$ cat src/rtl/video_timing_gen_pkg.sv
// Shared timing presets (720p, 480p), derived totals and small helpers for video_timing_gen.
package video_timing_gen_pkg;

  localparam int DEFAULT_COUNT_BITS = 12;

  typedef struct packed {
    int h_active;
    int h_fp;
    int h_sync;
    int h_bp;
    int v_active;
    int v_fp;
    int v_sync;
    int v_bp;
    bit hs_pol;
    bit vs_pol;
  } timing_t;

  localparam timing_t TIMING_720P = '{h_active: 1280, h_fp: 110, h_sync: 40, h_bp: 220,
                                      v_active: 720, v_fp: 5, v_sync: 5, v_bp: 20,
                                      hs_pol: 1'b1, vs_pol: 1'b1};

  localparam timing_t TIMING_480P = '{h_active: 640, h_fp: 16, h_sync: 96, h_bp: 48,
                                      v_active: 480, v_fp: 10, v_sync: 2, v_bp: 33,
                                      hs_pol: 1'b0, vs_pol: 1'b0};

  function automatic int h_total_of(timing_t t);
    return t.h_active + t.h_fp + t.h_sync + t.h_bp;
  endfunction

  function automatic int v_total_of(timing_t t);
    return t.v_active + t.v_fp + t.v_sync + t.v_bp;
  endfunction

  localparam int T720_H_TOTAL = h_total_of(TIMING_720P);
  localparam int T720_V_TOTAL = v_total_of(TIMING_720P);
  localparam int T480_H_TOTAL = h_total_of(TIMING_480P);
  localparam int T480_V_TOTAL = v_total_of(TIMING_480P);

  typedef enum logic [1:0] {
    SEG_ACTIVE,
    SEG_FP,
    SEG_SYNC,
    SEG_BP
  } segment_t;

  // Lines and frames are laid out active, front porch, sync, back porch.
  function automatic segment_t segment_of(int pos, int active, int fp, int sync);
    if (pos < active)                  return SEG_ACTIVE;
    else if (pos < active + fp)        return SEG_FP;
    else if (pos < active + fp + sync) return SEG_SYNC;
    else                               return SEG_BP;
  endfunction

  // First column of colour bar k; floor(x*8/h_active) >= k exactly when x >= this value.
  function automatic int bar_threshold(int k, int h_active);
    return (k * h_active + 7) / 8;
  endfunction

endpackage

$ cat src/rtl/video_timing_gen_if.sv
// Signal bundle between video_timing_gen (master) and its pixel/colour consumer (slave).
interface video_timing_gen_if
  import video_timing_gen_pkg::*;
#(
  parameter int COUNT_BITS = DEFAULT_COUNT_BITS
);
  logic                  en;
  logic                  hs;
  logic                  vs;
  logic                  de;
  logic [COUNT_BITS-1:0] x;
  logic [COUNT_BITS-1:0] y;
  logic                  frame_start;
  logic                  fetch_valid;
  logic [COUNT_BITS-1:0] fetch_x;
  logic [COUNT_BITS-1:0] fetch_y;
  logic                  r;
  logic                  g;
  logic                  b;

  modport master (
    input  en,
    output hs, vs, de, x, y, frame_start, fetch_valid, fetch_x, fetch_y, r, g, b
  );

  modport slave (
    output en,
    input  hs, vs, de, x, y, frame_start, fetch_valid, fetch_x, fetch_y, r, g, b
  );

endinterface

$ cat src/rtl/video_timing_gen_raster_counter.sv
// Horizontal/vertical raster counter pair; advances only when en is high.
module video_timing_gen_raster_counter
  import video_timing_gen_pkg::*;
#(
  parameter int COUNT_BITS = DEFAULT_COUNT_BITS,
  parameter int H_TOTAL    = T720_H_TOTAL,
  parameter int V_TOTAL    = T720_V_TOTAL,
  parameter int H_INIT     = 0
) (
  input  logic                  clk,
  input  logic                  reset,
  input  logic                  en,
  output logic [COUNT_BITS-1:0] hc,
  output logic [COUNT_BITS-1:0] vc
);

  localparam logic [COUNT_BITS-1:0] H_LAST  = COUNT_BITS'(H_TOTAL - 1);
  localparam logic [COUNT_BITS-1:0] V_LAST  = COUNT_BITS'(V_TOTAL - 1);
  localparam logic [COUNT_BITS-1:0] H_START = COUNT_BITS'(H_INIT);

  logic [COUNT_BITS-1:0] hc_d, hc_q;
  logic [COUNT_BITS-1:0] vc_d, vc_q;

  always_comb begin
    hc_d = hc_q;
    vc_d = vc_q;
    if (en) begin
      if (hc_q == H_LAST) begin
        hc_d = '0;
        vc_d = (vc_q == V_LAST) ? '0 : vc_q + 1'b1;
      end else begin
        hc_d = hc_q + 1'b1;
      end
    end
  end

  always_ff @(posedge clk or posedge reset) begin
    if (reset) begin
      hc_q <= H_START;
      vc_q <= '0;
    end else begin
      hc_q <= hc_d;
      vc_q <= vc_d;
    end
  end

  assign hc = hc_q;
  assign vc = vc_q;

endmodule

$ cat src/rtl/video_timing_gen.sv
// Raster timing generator: display raster plus a fetch raster running FETCH_LEAD cycles ahead.
// Define VIDEO_TIMING_COLOR_BAR_EN to drive 8 vertical test-pattern bars on r/g/b.
module video_timing_gen
  import video_timing_gen_pkg::*;
#(
  parameter int H_ACTIVE   = TIMING_720P.h_active,
  parameter int H_FP       = TIMING_720P.h_fp,
  parameter int H_SYNC     = TIMING_720P.h_sync,
  parameter int H_BP       = TIMING_720P.h_bp,
  parameter int V_ACTIVE   = TIMING_720P.v_active,
  parameter int V_FP       = TIMING_720P.v_fp,
  parameter int V_SYNC     = TIMING_720P.v_sync,
  parameter int V_BP       = TIMING_720P.v_bp,
  parameter bit HS_POL     = TIMING_720P.hs_pol,
  parameter bit VS_POL     = TIMING_720P.vs_pol,
  parameter int FETCH_LEAD = 2,
  parameter int COUNT_BITS = DEFAULT_COUNT_BITS
) (
  input logic                clk,
  input logic                reset,
  video_timing_gen_if.master vif
);

  localparam int H_TOTAL = H_ACTIVE + H_FP + H_SYNC + H_BP;
  localparam int V_TOTAL = V_ACTIVE + V_FP + V_SYNC + V_BP;

  logic [COUNT_BITS-1:0] hc, vc, fhc, fvc;
  segment_t              h_seg, v_seg, fh_seg, fv_seg;
  logic                  disp_active, fetch_active;

  logic                  hs_d, hs_q;
  logic                  vs_d, vs_q;
  logic                  de_d, de_q;
  logic                  frame_start_d, frame_start_q;
  logic                  fetch_valid_d, fetch_valid_q;
  logic [COUNT_BITS-1:0] x_d, x_q;
  logic [COUNT_BITS-1:0] y_d, y_q;
  logic [COUNT_BITS-1:0] fetch_x_d, fetch_x_q;
  logic [COUNT_BITS-1:0] fetch_y_d, fetch_y_q;

  video_timing_gen_raster_counter #(
    .COUNT_BITS (COUNT_BITS),
    .H_TOTAL    (H_TOTAL),
    .V_TOTAL    (V_TOTAL),
    .H_INIT     (0)
  ) u_display (
    .clk   (clk),
    .reset (reset),
    .en    (vif.en),
    .hc    (hc),
    .vc    (vc)
  );

  // Same raster started FETCH_LEAD columns in, so it stays that many en-cycles ahead forever.
  video_timing_gen_raster_counter #(
    .COUNT_BITS (COUNT_BITS),
    .H_TOTAL    (H_TOTAL),
    .V_TOTAL    (V_TOTAL),
    .H_INIT     (FETCH_LEAD)
  ) u_fetch (
    .clk   (clk),
    .reset (reset),
    .en    (vif.en),
    .hc    (fhc),
    .vc    (fvc)
  );

  assign h_seg  = segment_of(int'(hc),  H_ACTIVE, H_FP, H_SYNC);
  assign v_seg  = segment_of(int'(vc),  V_ACTIVE, V_FP, V_SYNC);
  assign fh_seg = segment_of(int'(fhc), H_ACTIVE, H_FP, H_SYNC);
  assign fv_seg = segment_of(int'(fvc), V_ACTIVE, V_FP, V_SYNC);

  assign disp_active  = (h_seg  == SEG_ACTIVE) && (v_seg  == SEG_ACTIVE);
  assign fetch_active = (fh_seg == SEG_ACTIVE) && (fv_seg == SEG_ACTIVE);

  always_comb begin
    hs_d          = hs_q;
    vs_d          = vs_q;
    de_d          = de_q;
    x_d           = x_q;
    y_d           = y_q;
    fetch_valid_d = fetch_valid_q;
    fetch_x_d     = fetch_x_q;
    fetch_y_d     = fetch_y_q;
    frame_start_d = 1'b0;
    if (vif.en) begin
      hs_d          = (h_seg == SEG_SYNC) ? HS_POL : ~HS_POL;
      vs_d          = (v_seg == SEG_SYNC) ? VS_POL : ~VS_POL;
      de_d          = disp_active;
      x_d           = disp_active ? hc : '0;
      y_d           = disp_active ? vc : '0;
      frame_start_d = (hc == '0) && (vc == '0);
      fetch_valid_d = fetch_active;
      fetch_x_d     = fetch_active ? fhc : '0;
      fetch_y_d     = fetch_active ? fvc : '0;
    end
  end

  always_ff @(posedge clk or posedge reset) begin
    if (reset) begin
      hs_q          <= ~HS_POL;
      vs_q          <= ~VS_POL;
      de_q          <= 1'b0;
      x_q           <= '0;
      y_q           <= '0;
      frame_start_q <= 1'b0;
      fetch_valid_q <= 1'b0;
      fetch_x_q     <= '0;
      fetch_y_q     <= '0;
    end else begin
      hs_q          <= hs_d;
      vs_q          <= vs_d;
      de_q          <= de_d;
      x_q           <= x_d;
      y_q           <= y_d;
      frame_start_q <= frame_start_d;
      fetch_valid_q <= fetch_valid_d;
      fetch_x_q     <= fetch_x_d;
      fetch_y_q     <= fetch_y_d;
    end
  end

`ifdef VIDEO_TIMING_COLOR_BAR_EN
  logic [2:0] bar_idx;
  logic [2:0] rgb_d, rgb_q;

  // Count how many constant bar boundaries hc has passed; avoids a divider.
  always_comb begin
    bar_idx = 3'd0;
    for (int k = 1; k < 8; k++) begin
      if (int'(hc) >= bar_threshold(k, H_ACTIVE)) bar_idx = 3'(k);
    end
  end

  always_comb begin
    rgb_d = rgb_q;
    if (vif.en) rgb_d = disp_active ? bar_idx : 3'd0;
  end

  always_ff @(posedge clk or posedge reset) begin
    if (reset) rgb_q <= 3'd0;
    else       rgb_q <= rgb_d;
  end

  assign vif.r = rgb_q[2];
  assign vif.g = rgb_q[1];
  assign vif.b = rgb_q[0];
`else
  assign vif.r = 1'b0;
  assign vif.g = 1'b0;
  assign vif.b = 1'b0;
`endif

  assign vif.hs          = hs_q;
  assign vif.vs          = vs_q;
  assign vif.de          = de_q;
  assign vif.x           = x_q;
  assign vif.y           = y_q;
  assign vif.frame_start = frame_start_q;
  assign vif.fetch_valid = fetch_valid_q;
  assign vif.fetch_x     = fetch_x_q;
  assign vif.fetch_y     = fetch_y_q;

endmodule

$ cat src/flat_wrapper.sv
// flat-port wrapper written by rule: the top's interface ports become plain ports
module video_timing_gen_flat import video_timing_gen_pkg::*;
#(
  parameter int H_ACTIVE   = TIMING_720P.h_active,
  parameter int H_FP       = TIMING_720P.h_fp,
  parameter int H_SYNC     = TIMING_720P.h_sync,
  parameter int H_BP       = TIMING_720P.h_bp,
  parameter int V_ACTIVE   = TIMING_720P.v_active,
  parameter int V_FP       = TIMING_720P.v_fp,
  parameter int V_SYNC     = TIMING_720P.v_sync,
  parameter int V_BP       = TIMING_720P.v_bp,
  parameter bit HS_POL     = TIMING_720P.hs_pol,
  parameter bit VS_POL     = TIMING_720P.vs_pol,
  parameter int FETCH_LEAD = 2,
  parameter int COUNT_BITS = DEFAULT_COUNT_BITS
)
  (clk, reset, vif_en, vif_hs, vif_vs, vif_de, vif_x, vif_y, vif_frame_start, vif_fetch_valid, vif_fetch_x, vif_fetch_y, vif_r, vif_g, vif_b);
  video_timing_gen_if #(.COUNT_BITS(COUNT_BITS)) vif_i ();
  input logic clk;
  input logic reset;
  input wire logic [$bits(vif_i.en)-1:0] vif_en;
  output wire logic [$bits(vif_i.hs)-1:0] vif_hs;
  output wire logic [$bits(vif_i.vs)-1:0] vif_vs;
  output wire logic [$bits(vif_i.de)-1:0] vif_de;
  output wire logic [$bits(vif_i.x)-1:0] vif_x;
  output wire logic [$bits(vif_i.y)-1:0] vif_y;
  output wire logic [$bits(vif_i.frame_start)-1:0] vif_frame_start;
  output wire logic [$bits(vif_i.fetch_valid)-1:0] vif_fetch_valid;
  output wire logic [$bits(vif_i.fetch_x)-1:0] vif_fetch_x;
  output wire logic [$bits(vif_i.fetch_y)-1:0] vif_fetch_y;
  output wire logic [$bits(vif_i.r)-1:0] vif_r;
  output wire logic [$bits(vif_i.g)-1:0] vif_g;
  output wire logic [$bits(vif_i.b)-1:0] vif_b;
  assign vif_i.en = vif_en;
  assign vif_hs = vif_i.hs;
  assign vif_vs = vif_i.vs;
  assign vif_de = vif_i.de;
  assign vif_x = vif_i.x;
  assign vif_y = vif_i.y;
  assign vif_frame_start = vif_i.frame_start;
  assign vif_fetch_valid = vif_i.fetch_valid;
  assign vif_fetch_x = vif_i.fetch_x;
  assign vif_fetch_y = vif_i.fetch_y;
  assign vif_r = vif_i.r;
  assign vif_g = vif_i.g;
  assign vif_b = vif_i.b;
  video_timing_gen #(.H_ACTIVE(H_ACTIVE), .H_FP(H_FP), .H_SYNC(H_SYNC), .H_BP(H_BP), .V_ACTIVE(V_ACTIVE), .V_FP(V_FP), .V_SYNC(V_SYNC), .V_BP(V_BP), .HS_POL(HS_POL), .VS_POL(VS_POL), .FETCH_LEAD(FETCH_LEAD), .COUNT_BITS(COUNT_BITS)) u_core (.clk(clk), .reset(reset), .vif(vif_i));
endmodule
$ cat config.mk
export PLATFORM = asap7
export DESIGN_NAME = video_timing_gen_flat
export DESIGN_NICKNAME = d
export VERILOG_FILES = /design/src/rtl/video_timing_gen_pkg.sv /design/src/rtl/video_timing_gen_if.sv /design/src/rtl/video_timing_gen_raster_counter.sv /design/src/rtl/video_timing_gen.sv /design/src/flat_wrapper.sv
export SDC_FILE = /design/constraint.sdc
export NUM_CORES = 1
export LEC_CHECK = 0
export BUFFER_PORTS_ARGS = -buffer_cell BUFx2_ASAP7_75t_R
export CORE_UTILIZATION = 31
export CORNER = WC
export CTS_CLUSTER_DIAMETER = 15
export CTS_CLUSTER_SIZE = 12
export DETAILED_ROUTE_END_ITERATION = 6
export HOLD_SLACK_MARGIN = 15.0
export SETUP_SLACK_MARGIN = 15.0
export SLEW_MARGIN = 20
export SYNTH_ARGS = -nofsm -noshare
export SYNTH_HDL_FRONTEND = slang
export SYNTH_SLANG_ARGS = --single-unit
$ cat constraint.sdc
# times in ps, capacitances in fF
create_clock -name clk -period 1025 [get_ports clk]
set_input_delay 256.25 -clock clk [delete_from_list [all_inputs] [get_ports clk]]
set_output_delay 256.25 -clock clk [all_outputs]
set_load 2 [all_outputs]
==> flow_metrics.env, run 1 <==
export IMPL_outcome="completed"
export IMPL_timing_final_ws_setup_ps=285
export IMPL_ant_nets=0
export IMPL_synthSimpleGateAreaFrac_pct=18.9
export IMPL_syn_area_per_cell_sq_um=0.159
export IMPL_reg2reg_to="u_core.u_display.vc[11]"
export IMPL_worstHoldPathType="reg -> reg"
export IMPL_synth_area_leaders="DFFASRHQNx1, OAI21x1, OR3x1, OAI22x1, INVx1"
export IMPL_synth_xor_area_share_pct=6.42
export IMPL_cpPeakStageDelay_ps=128
export IMPL_path_cells="BUFx3, INVx2, OR5x2, OR3x1, OR4x2, OA211x2"
export IMPL_layout_nets=562
export IMPL_gp_congestion=0.531
export IMPL_via_count=4362
export IMPL_layout_drive_gt1_share_pct=24.1
export IMPL_peakVddDrop_v=0.000823
export IMPL_holdPathStages=1
export IMPL_clk_latency_ps=97
export IMPL_use_m2_pct=11.9
export IMPL_cts_tree="built"
export IMPL_min_period_over_period_pct=72.2
export IMPL_r2r_start="u_core.u_display.vc[5]"
export IMPL_overflow=0
export IMPL_placementRows=54
export IMPL_timing_setup_tns_ps=0
export IMPL_globalRoutem4Util_pct=1.45
export IMPL_synth_top_area_share_pct=53.4
export IMPL_synth_warnings=1
export IMPL_ff2ff_path_depth=5
export IMPL_start_util_pct=31.5
export IMPL_synth_distinct_cells=30
export IMPL_drt_total_wl_microns=1240
export IMPL_power_density_nw_per_um2=2420
export IMPL_hp_start="u_core.vif.x[7]"
export IMPL_clock_sinks=95
export IMPL_root_buffer="BUFx4"
export IMPL_h_tree_depth=3
export IMPL_cp_arrival_ps=829
export IMPL_syn_instance_count=425
export IMPL_rsz0062_at_grt="false"
export IMPL_ctsLongestPathBuffers=2
export IMPL_die_w_microns=16.7
export IMPL_core_area_sq_um=214
export IMPL_cts_buffers=9
export IMPL_drtIter0Drc=107
export IMPL_synth_compound_area_share_pct=13.5
export IMPL_port_buffers=49
export IMPL_crit_path_start_kind="input pin"
export IMPL_synth_comb_area_leader="simple AND/OR/NAND/NOR gates"
export IMPL_worst_pin_slew_ps=219
export IMPL_place_inst=654
export IMPL_grt_pass1_wl_microns=2010
export IMPL_grt_pass1_vias=4171
export IMPL_clk_pin_slew_ps=44
export IMPL_grt_max_degree=72
export IMPL_hpwl_microns=889
export IMPL_synth_seq_cells=95
export IMPL_diodes=0
export IMPL_finalPower_mw=0.192
export IMPL_hold_buffers=0
export IMPL_yosysSeqAreaShare_pct=53.4
export IMPL_area_growth_pct=17.2
export IMPL_cp_end_kind="flop"
export IMPL_drc=0
export IMPL_fin_crit_ps=740
export IMPL_dieHeight_microns=16.7
export IMPL_synthAdderAreaFrac_pct=0
export IMPL_worst_path_max_delay_cell="INVx2"
export IMPL_crit_required_ps=1114
export IMPL_whs_endpoint="u_core.vif.x[7]"
export IMPL_leakage_nw=735
export IMPL_track_usage_pct=5.49
export IMPL_io_pins=59
export IMPL_first_pass_iters=3
export IMPL_dieArea_sq_um=280
export IMPL_reg2reg_slack_ps=498
export IMPL_yosys_area_top_type="DFFASRHQNx1"
export IMPL_top_usage_layer="M2"
export IMPL_drt_wirelength_per_cell_microns=1.84
export IMPL_crit_path_max_fanout=35
export IMPL_fin_skew_ps=7.18
export IMPL_syn_area_sq_um=67.4
export IMPL_post_place_ws_ps=193
export IMPL_post_cts_resized=0
export IMPL_cts_setup_buffers=0
export IMPL_crit_type="in -> reg"
export IMPL_gr_usage_m3_pct=11.5
export IMPL_slew_limit_headroom_pct=31.5
export IMPL_routed_via_density=6.49
export IMPL_hold_viol=0
export IMPL_final_cells=672
export IMPL_maxSlewViolCount=0
export IMPL_fmax_ghz=1.35
export IMPL_setup_violations=0
export IMPL_cap_violations=0
[cells in the final DEF (no fill, tap or decap), types with 12 or more instances in the layout]
cell type / Yosys / final
OR2x2: 12 / 12
XOR2x2: 16 / 16
OR3x1: 41 / 41
INVx1: 60 / 58
AND3x1: 15 / 15
AND2x2: 13 / 13
TIEHIx1: 1 / 95
OAI21x1: 35 / 35
BUFx2: 32 / 51
OAI22x1: 23 / 23
DFFASRHQNx1: 95 / 95
[routing by layer]
metal | wire, microns | part of all wire [%]
M2 | 463 | 37
M3 | 633 | 51
M4 | 93 | 7.5
M5 | 45 | 3.6
M6 | 0 | 0
M7 | 0 | 0
[cell usage after synthesis]
cell type	count
AND2x2	13
AND3x1	15
AND4x1	4
AND5x1	7
AO21x1	8
AO221x1	1
AOI211x1	1
AOI21x1	2
BUFx2	32
BUFx6f	1
DFFASRHQNx1	95
INVx1	60
NAND2x1	11
NAND3x1	1
NOR2x1	4
OA211x2	2
OA21x2	2
OAI21x1	35
OAI22x1	23
OR2x2	12
OR2x4	2
OR3x1	41
OR4x1	8
OR4x2	3
OR5x1	10
OR5x2	3
TIEHIx1	1
TIELOx1	1
XNOR2x2	11
XOR2x2	16
[report_power, final]
group / switching [mW] / internal (mW)
clock: 0.0296 / 0.0210
sequential: 0.0190 / 0.0777
combinational: 0.0201 / 0.0235
[how the worst max path moves through the flow]
stage,startpoint,endpoint,cells past startpoint
floorplan,reset,u_core.u_fetch.hc[1],1
global placement,vif_en,u_core.u_fetch.vc[9],6
detailed placement,vif_en,u_core.u_fetch.vc[9],6
CTS,vif_en,u_core.u_fetch.vc[9],6
global route,vif_en,u_core.u_fetch.vc[9],6
finish,vif_en,u_core.u_fetch.vc[9],6
[metrics by stage]
stage	utilization, %	cell area, sq um	hold slack, ps
floorplan	-	71.9	78.1
global placement	35.7	76.4	82.5
detailed placement	35.7	76.4	81.9
CTS	36.6	78.4	81.5
global route	36.9	79.0	84.1
finish	36.9	79.0	80.3
[cells by family after synthesis]
| group | Yosys count |
|---|---|
| AO/OA/AOI/OAI | 74 |
| XOR/XNOR | 27 |
| buffers and inverters | 93 |
| flip-flops | 95 |
| other | 2 |
| AND/OR/NAND/NOR | 134 |
[registers in the layout, indices dropped and copies added (netlist names)]
register                flops
u_core.u_display.hc        12
u_core.u_display.vc        12
u_core.u_fetch.hc          12
u_core.u_fetch.vc          12
u_core.vif.de               1
u_core.vif.fetch_valid      1
u_core.vif.fetch_x         11
u_core.vif.fetch_y         10
u_core.vif.frame_start      1
u_core.vif.hs               1
u_core.vif.vs               1
u_core.vif.x               11
u_core.vif.y               10
[area by class of cell]
type                            instances  area (sq um)
Fill cell                            1072           135
Sequential cell                        95          36.0
Multi-Input combinational cell        235          26.2
Tie cell                              104          4.55
Timing Repair Buffer                   54          4.45
Tap cell                              108          3.15
Inverter                               60          2.68
Clock buffer                           11          1.33
Clock inverter                          5         0.656
[critical path: cells and delay by family]
| kind | cells | cell delay, ps |
|---|---|---|
| and+or+nand+nor | 3 | 272 |
| AOI/OAI and AO/OA | 1 | 66 |
| buffers and inverters | 2 | 211 |
No activity file was read; power rests on OpenSTA's default activity.
==> inputs of run 2 (changes only) <==
- ABC_AREA: default -> 1
- clock period: 1025 -> 620 ps (I/O delays scaled with it)
==> run 2 against run 1 <==
  * Combinational power rose to 3.2 times the previous value
  * Setup slack worse by 130 ps
  * Via count up 19%
  * Wire length up 22%
  * Area after synthesis up 27%
  * Flip-flop and latch count unchanged
  * Clock power up 76%
  * Global-route usage up 0.068 points
  * Register-to-register slack worse by 340 ps
  * First-iteration DRC count up 36%
==> flow_metrics.env, run 2 <==
export IMPL_ys_flop_type="DFFASRHQNx1"
export IMPL_clock_sinks=95
export IMPL_yosys_area_top_type="DFFASRHQNx1"
export IMPL_root_buffer="BUFx4"
export IMPL_leakage_nw=994
export IMPL_final_cell_area_sq_um=95.6
export IMPL_power_switching_mw=0.165
export IMPL_crit_path_start_kind="flop"
export IMPL_syn_area_sq_um=85.5
export IMPL_post_dp_cell_area_sq_um=93.7
export IMPL_drt_total_wl_microns=1500
export IMPL_seq_power_share_pct=42.1
export IMPL_worst_pin_slew_ps=210
export IMPL_post_cts_resized=0
export IMPL_path_cells="NOR2x2, AND3x4, NAND3x1, NOR2x1, AOI21x1"
export IMPL_hpwl_microns=1100
export IMPL_cts_setup_buffers=0
export IMPL_outcome="completed"
export IMPL_timing_final_ws_setup_ps=160
export IMPL_dieHeight_microns=18.6
export IMPL_drtIter0Drc=146
export IMPL_maxSlewViolCount=0
export IMPL_slew_limit_headroom_pct=34.3
export IMPL_fmax_ghz=2.17
export IMPL_h_tree_depth=3
export IMPL_diodes=0
export IMPL_cp_arrival_ps=532
export IMPL_area_growth_pct=11.8
export IMPL_rsz0062_at_grt="false"
export IMPL_crit_type="reg -> reg"
export IMPL_start_util_pct=31.3
export IMPL_cap_violations=0
export IMPL_layout_drive_gt1_share_pct=20.7
export IMPL_synth_top_area_share_pct=42.1
export IMPL_fin_crit_ps=460
export IMPL_hold_buffers=0
export IMPL_syn_area_per_cell_sq_um=0.142
export IMPL_yosysMostFrequentCell="DFFASRHQNx1"
export IMPL_layout_nets=737
export IMPL_crit_required_ps=691
export IMPL_yosysSeqAreaShare_pct=42.1
export IMPL_grt_pass1_wl_microns=2490
export IMPL_syn_instance_count=601
export IMPL_worst_path_max_delay_cell="DFFASRHQNx1"
export IMPL_clk_pin_slew_ps=43
export IMPL_power_internal_mw=0.232
export IMPL_holdWs_ps=85.3
export IMPL_power_density_nw_per_um2=4160
export IMPL_worstHoldPathType="reg -> reg"
export IMPL_synth_area_leaders="DFFASRHQNx1, OAI21x1, NAND2x1, INVx1, XOR2x2"
export IMPL_ant_nets=0
export IMPL_place_inst=845
export IMPL_die_w_microns=18.6
export IMPL_drt_wirelength_per_cell_microns=1.75
export IMPL_grt_pass1_vias=4910
export IMPL_finalPower_mw=0.398
export IMPL_cpPeakStageDelay_ps=142
export IMPL_cp_end_kind="flop"
export IMPL_min_period_over_period_pct=74.3
export IMPL_crit_path_max_fanout=11
export IMPL_peakVddDrop_v=0.00184
export IMPL_grt_max_degree=50
export IMPL_clk_latency_ps=97
export IMPL_via_count=5197
export IMPL_cts_buffers=9
export IMPL_gp_congestion=0.550
export IMPL_p_comb_share_pct=35.5
export IMPL_routed_via_density=6.04
export IMPL_io_pins=59
export IMPL_fin_skew_ps=7.14
export IMPL_power_share_switching_pct=41.4
export IMPL_drc=0
export IMPL_port_buffers=49
export IMPL_overflow=0
export IMPL_placementRows=61
export IMPL_synth_warnings=1
export IMPL_async_flop_share_pct=100
export IMPL_setup_violations=0
export IMPL_most_common_layout_cells="DFFASRHQNx1, TIEHIx1, OAI21x1"
export IMPL_clkPwrFrac_pct=22.4
export IMPL_track_usage_pct=5.56
export IMPL_synth_common_cells="DFFASRHQNx1, INVx1, OAI21x1, NAND2x1, NOR2x1"
export IMPL_post_place_ws_ps=117
export IMPL_core_area_sq_um=273
export IMPL_cts_tree="built"
export IMPL_timing_setup_tns_ps=0
export IMPL_final_cells=861
export IMPL_ctsLongestPathBuffers=2
export IMPL_first_pass_iters=3
export IMPL_final_util_pct=35.0
export IMPL_synth_seq_cells=95
export IMPL_synth_distinct_cells=38
export IMPL_dieArea_sq_um=346
export IMPL_hold_viol=0
run 2: worst max-delay path: cells and delay by family (launching register included):
kind               cells  cell delay [ps]
AOI/OAI and AO/OA      1               25
and+or+nand+nor        4              265
DFF                    1              142
run 2: area by class of cell:
cell class	count	area [sq um]
Tap cell	122	3.56
Inverter	102	4.81
Clock buffer	13	1.65
Multi-Input combinational cell	368	40.7
Sequential cell	95	36.0
Timing Repair Buffer	54	4.02
Tie cell	104	4.55
Clock inverter	3	0.277
Fill cell	1352	177
run 2: worst paths after layout:
| kind | startpoint | to | slack (ps) | depth (start not counted) |
|---|---|---|---|---|
| min in group asynchronous | reset | u_core.vif.fetch_y[9] | 90 | 2 |
| setup / recovery | u_core.u_display.hc[5] | u_core.u_display.vc[4] | 160 | 5 |
| setup reg to reg | u_core.u_display.hc[5] | u_core.u_display.vc[4] | 160 | 5 |
| max in group asynchronous | reset | u_core.vif.y[2] | 374 | 3 |
| hold / removal | u_core.vif.fetch_valid | u_core.vif.fetch_valid | 85 | 1 |
| hold reg to reg | u_core.vif.fetch_valid | u_core.vif.fetch_valid | 85 | 1 |
run 2: per-layer routing:
layer  part of all wire [%]  vias up  global-route usage, %  routed length [microns]
M6                        0        0                      0                        0
M2                       45     2960                   13.9                      670
M4                      7.2       48                   1.88                      108
M5                      2.8        0                   1.70                       42
M1                        -     2030                      -                        -
M3                       45      159                   10.1                      684
M7                        0        -                      0                        0
run 2: logic make-up (layout without fill, tap and decap cells):
kind of cell,after synthesis,in the layout,share of synthesized area (%)
AO/OA/AOI/OAI,121,121,16.3
flip-flops,95,95,42.1
other,2,104,0.102
AND/OR/NAND/NOR,223,223,26.8
XOR/XNOR,24,24,4.52
buffers and inverters,136,172,10.1
run 2: power groups by stage:
| stage | Clock (mW) | Combinational, mW | Sequential, mW |
|---|---|---|---|
| final | 0.0890 | 0.141 | 0.168 |
| after global placement | 0 | 0.142 | 0.171 |
| after CTS | 0.0918 | 0.143 | 0.168 |
| after floorplan | 0 | 0.142 | 0.157 |
| after detailed placement | 0 | 0.142 | 0.171 |
| after global routing | 0.0961 | 0.150 | 0.170 |
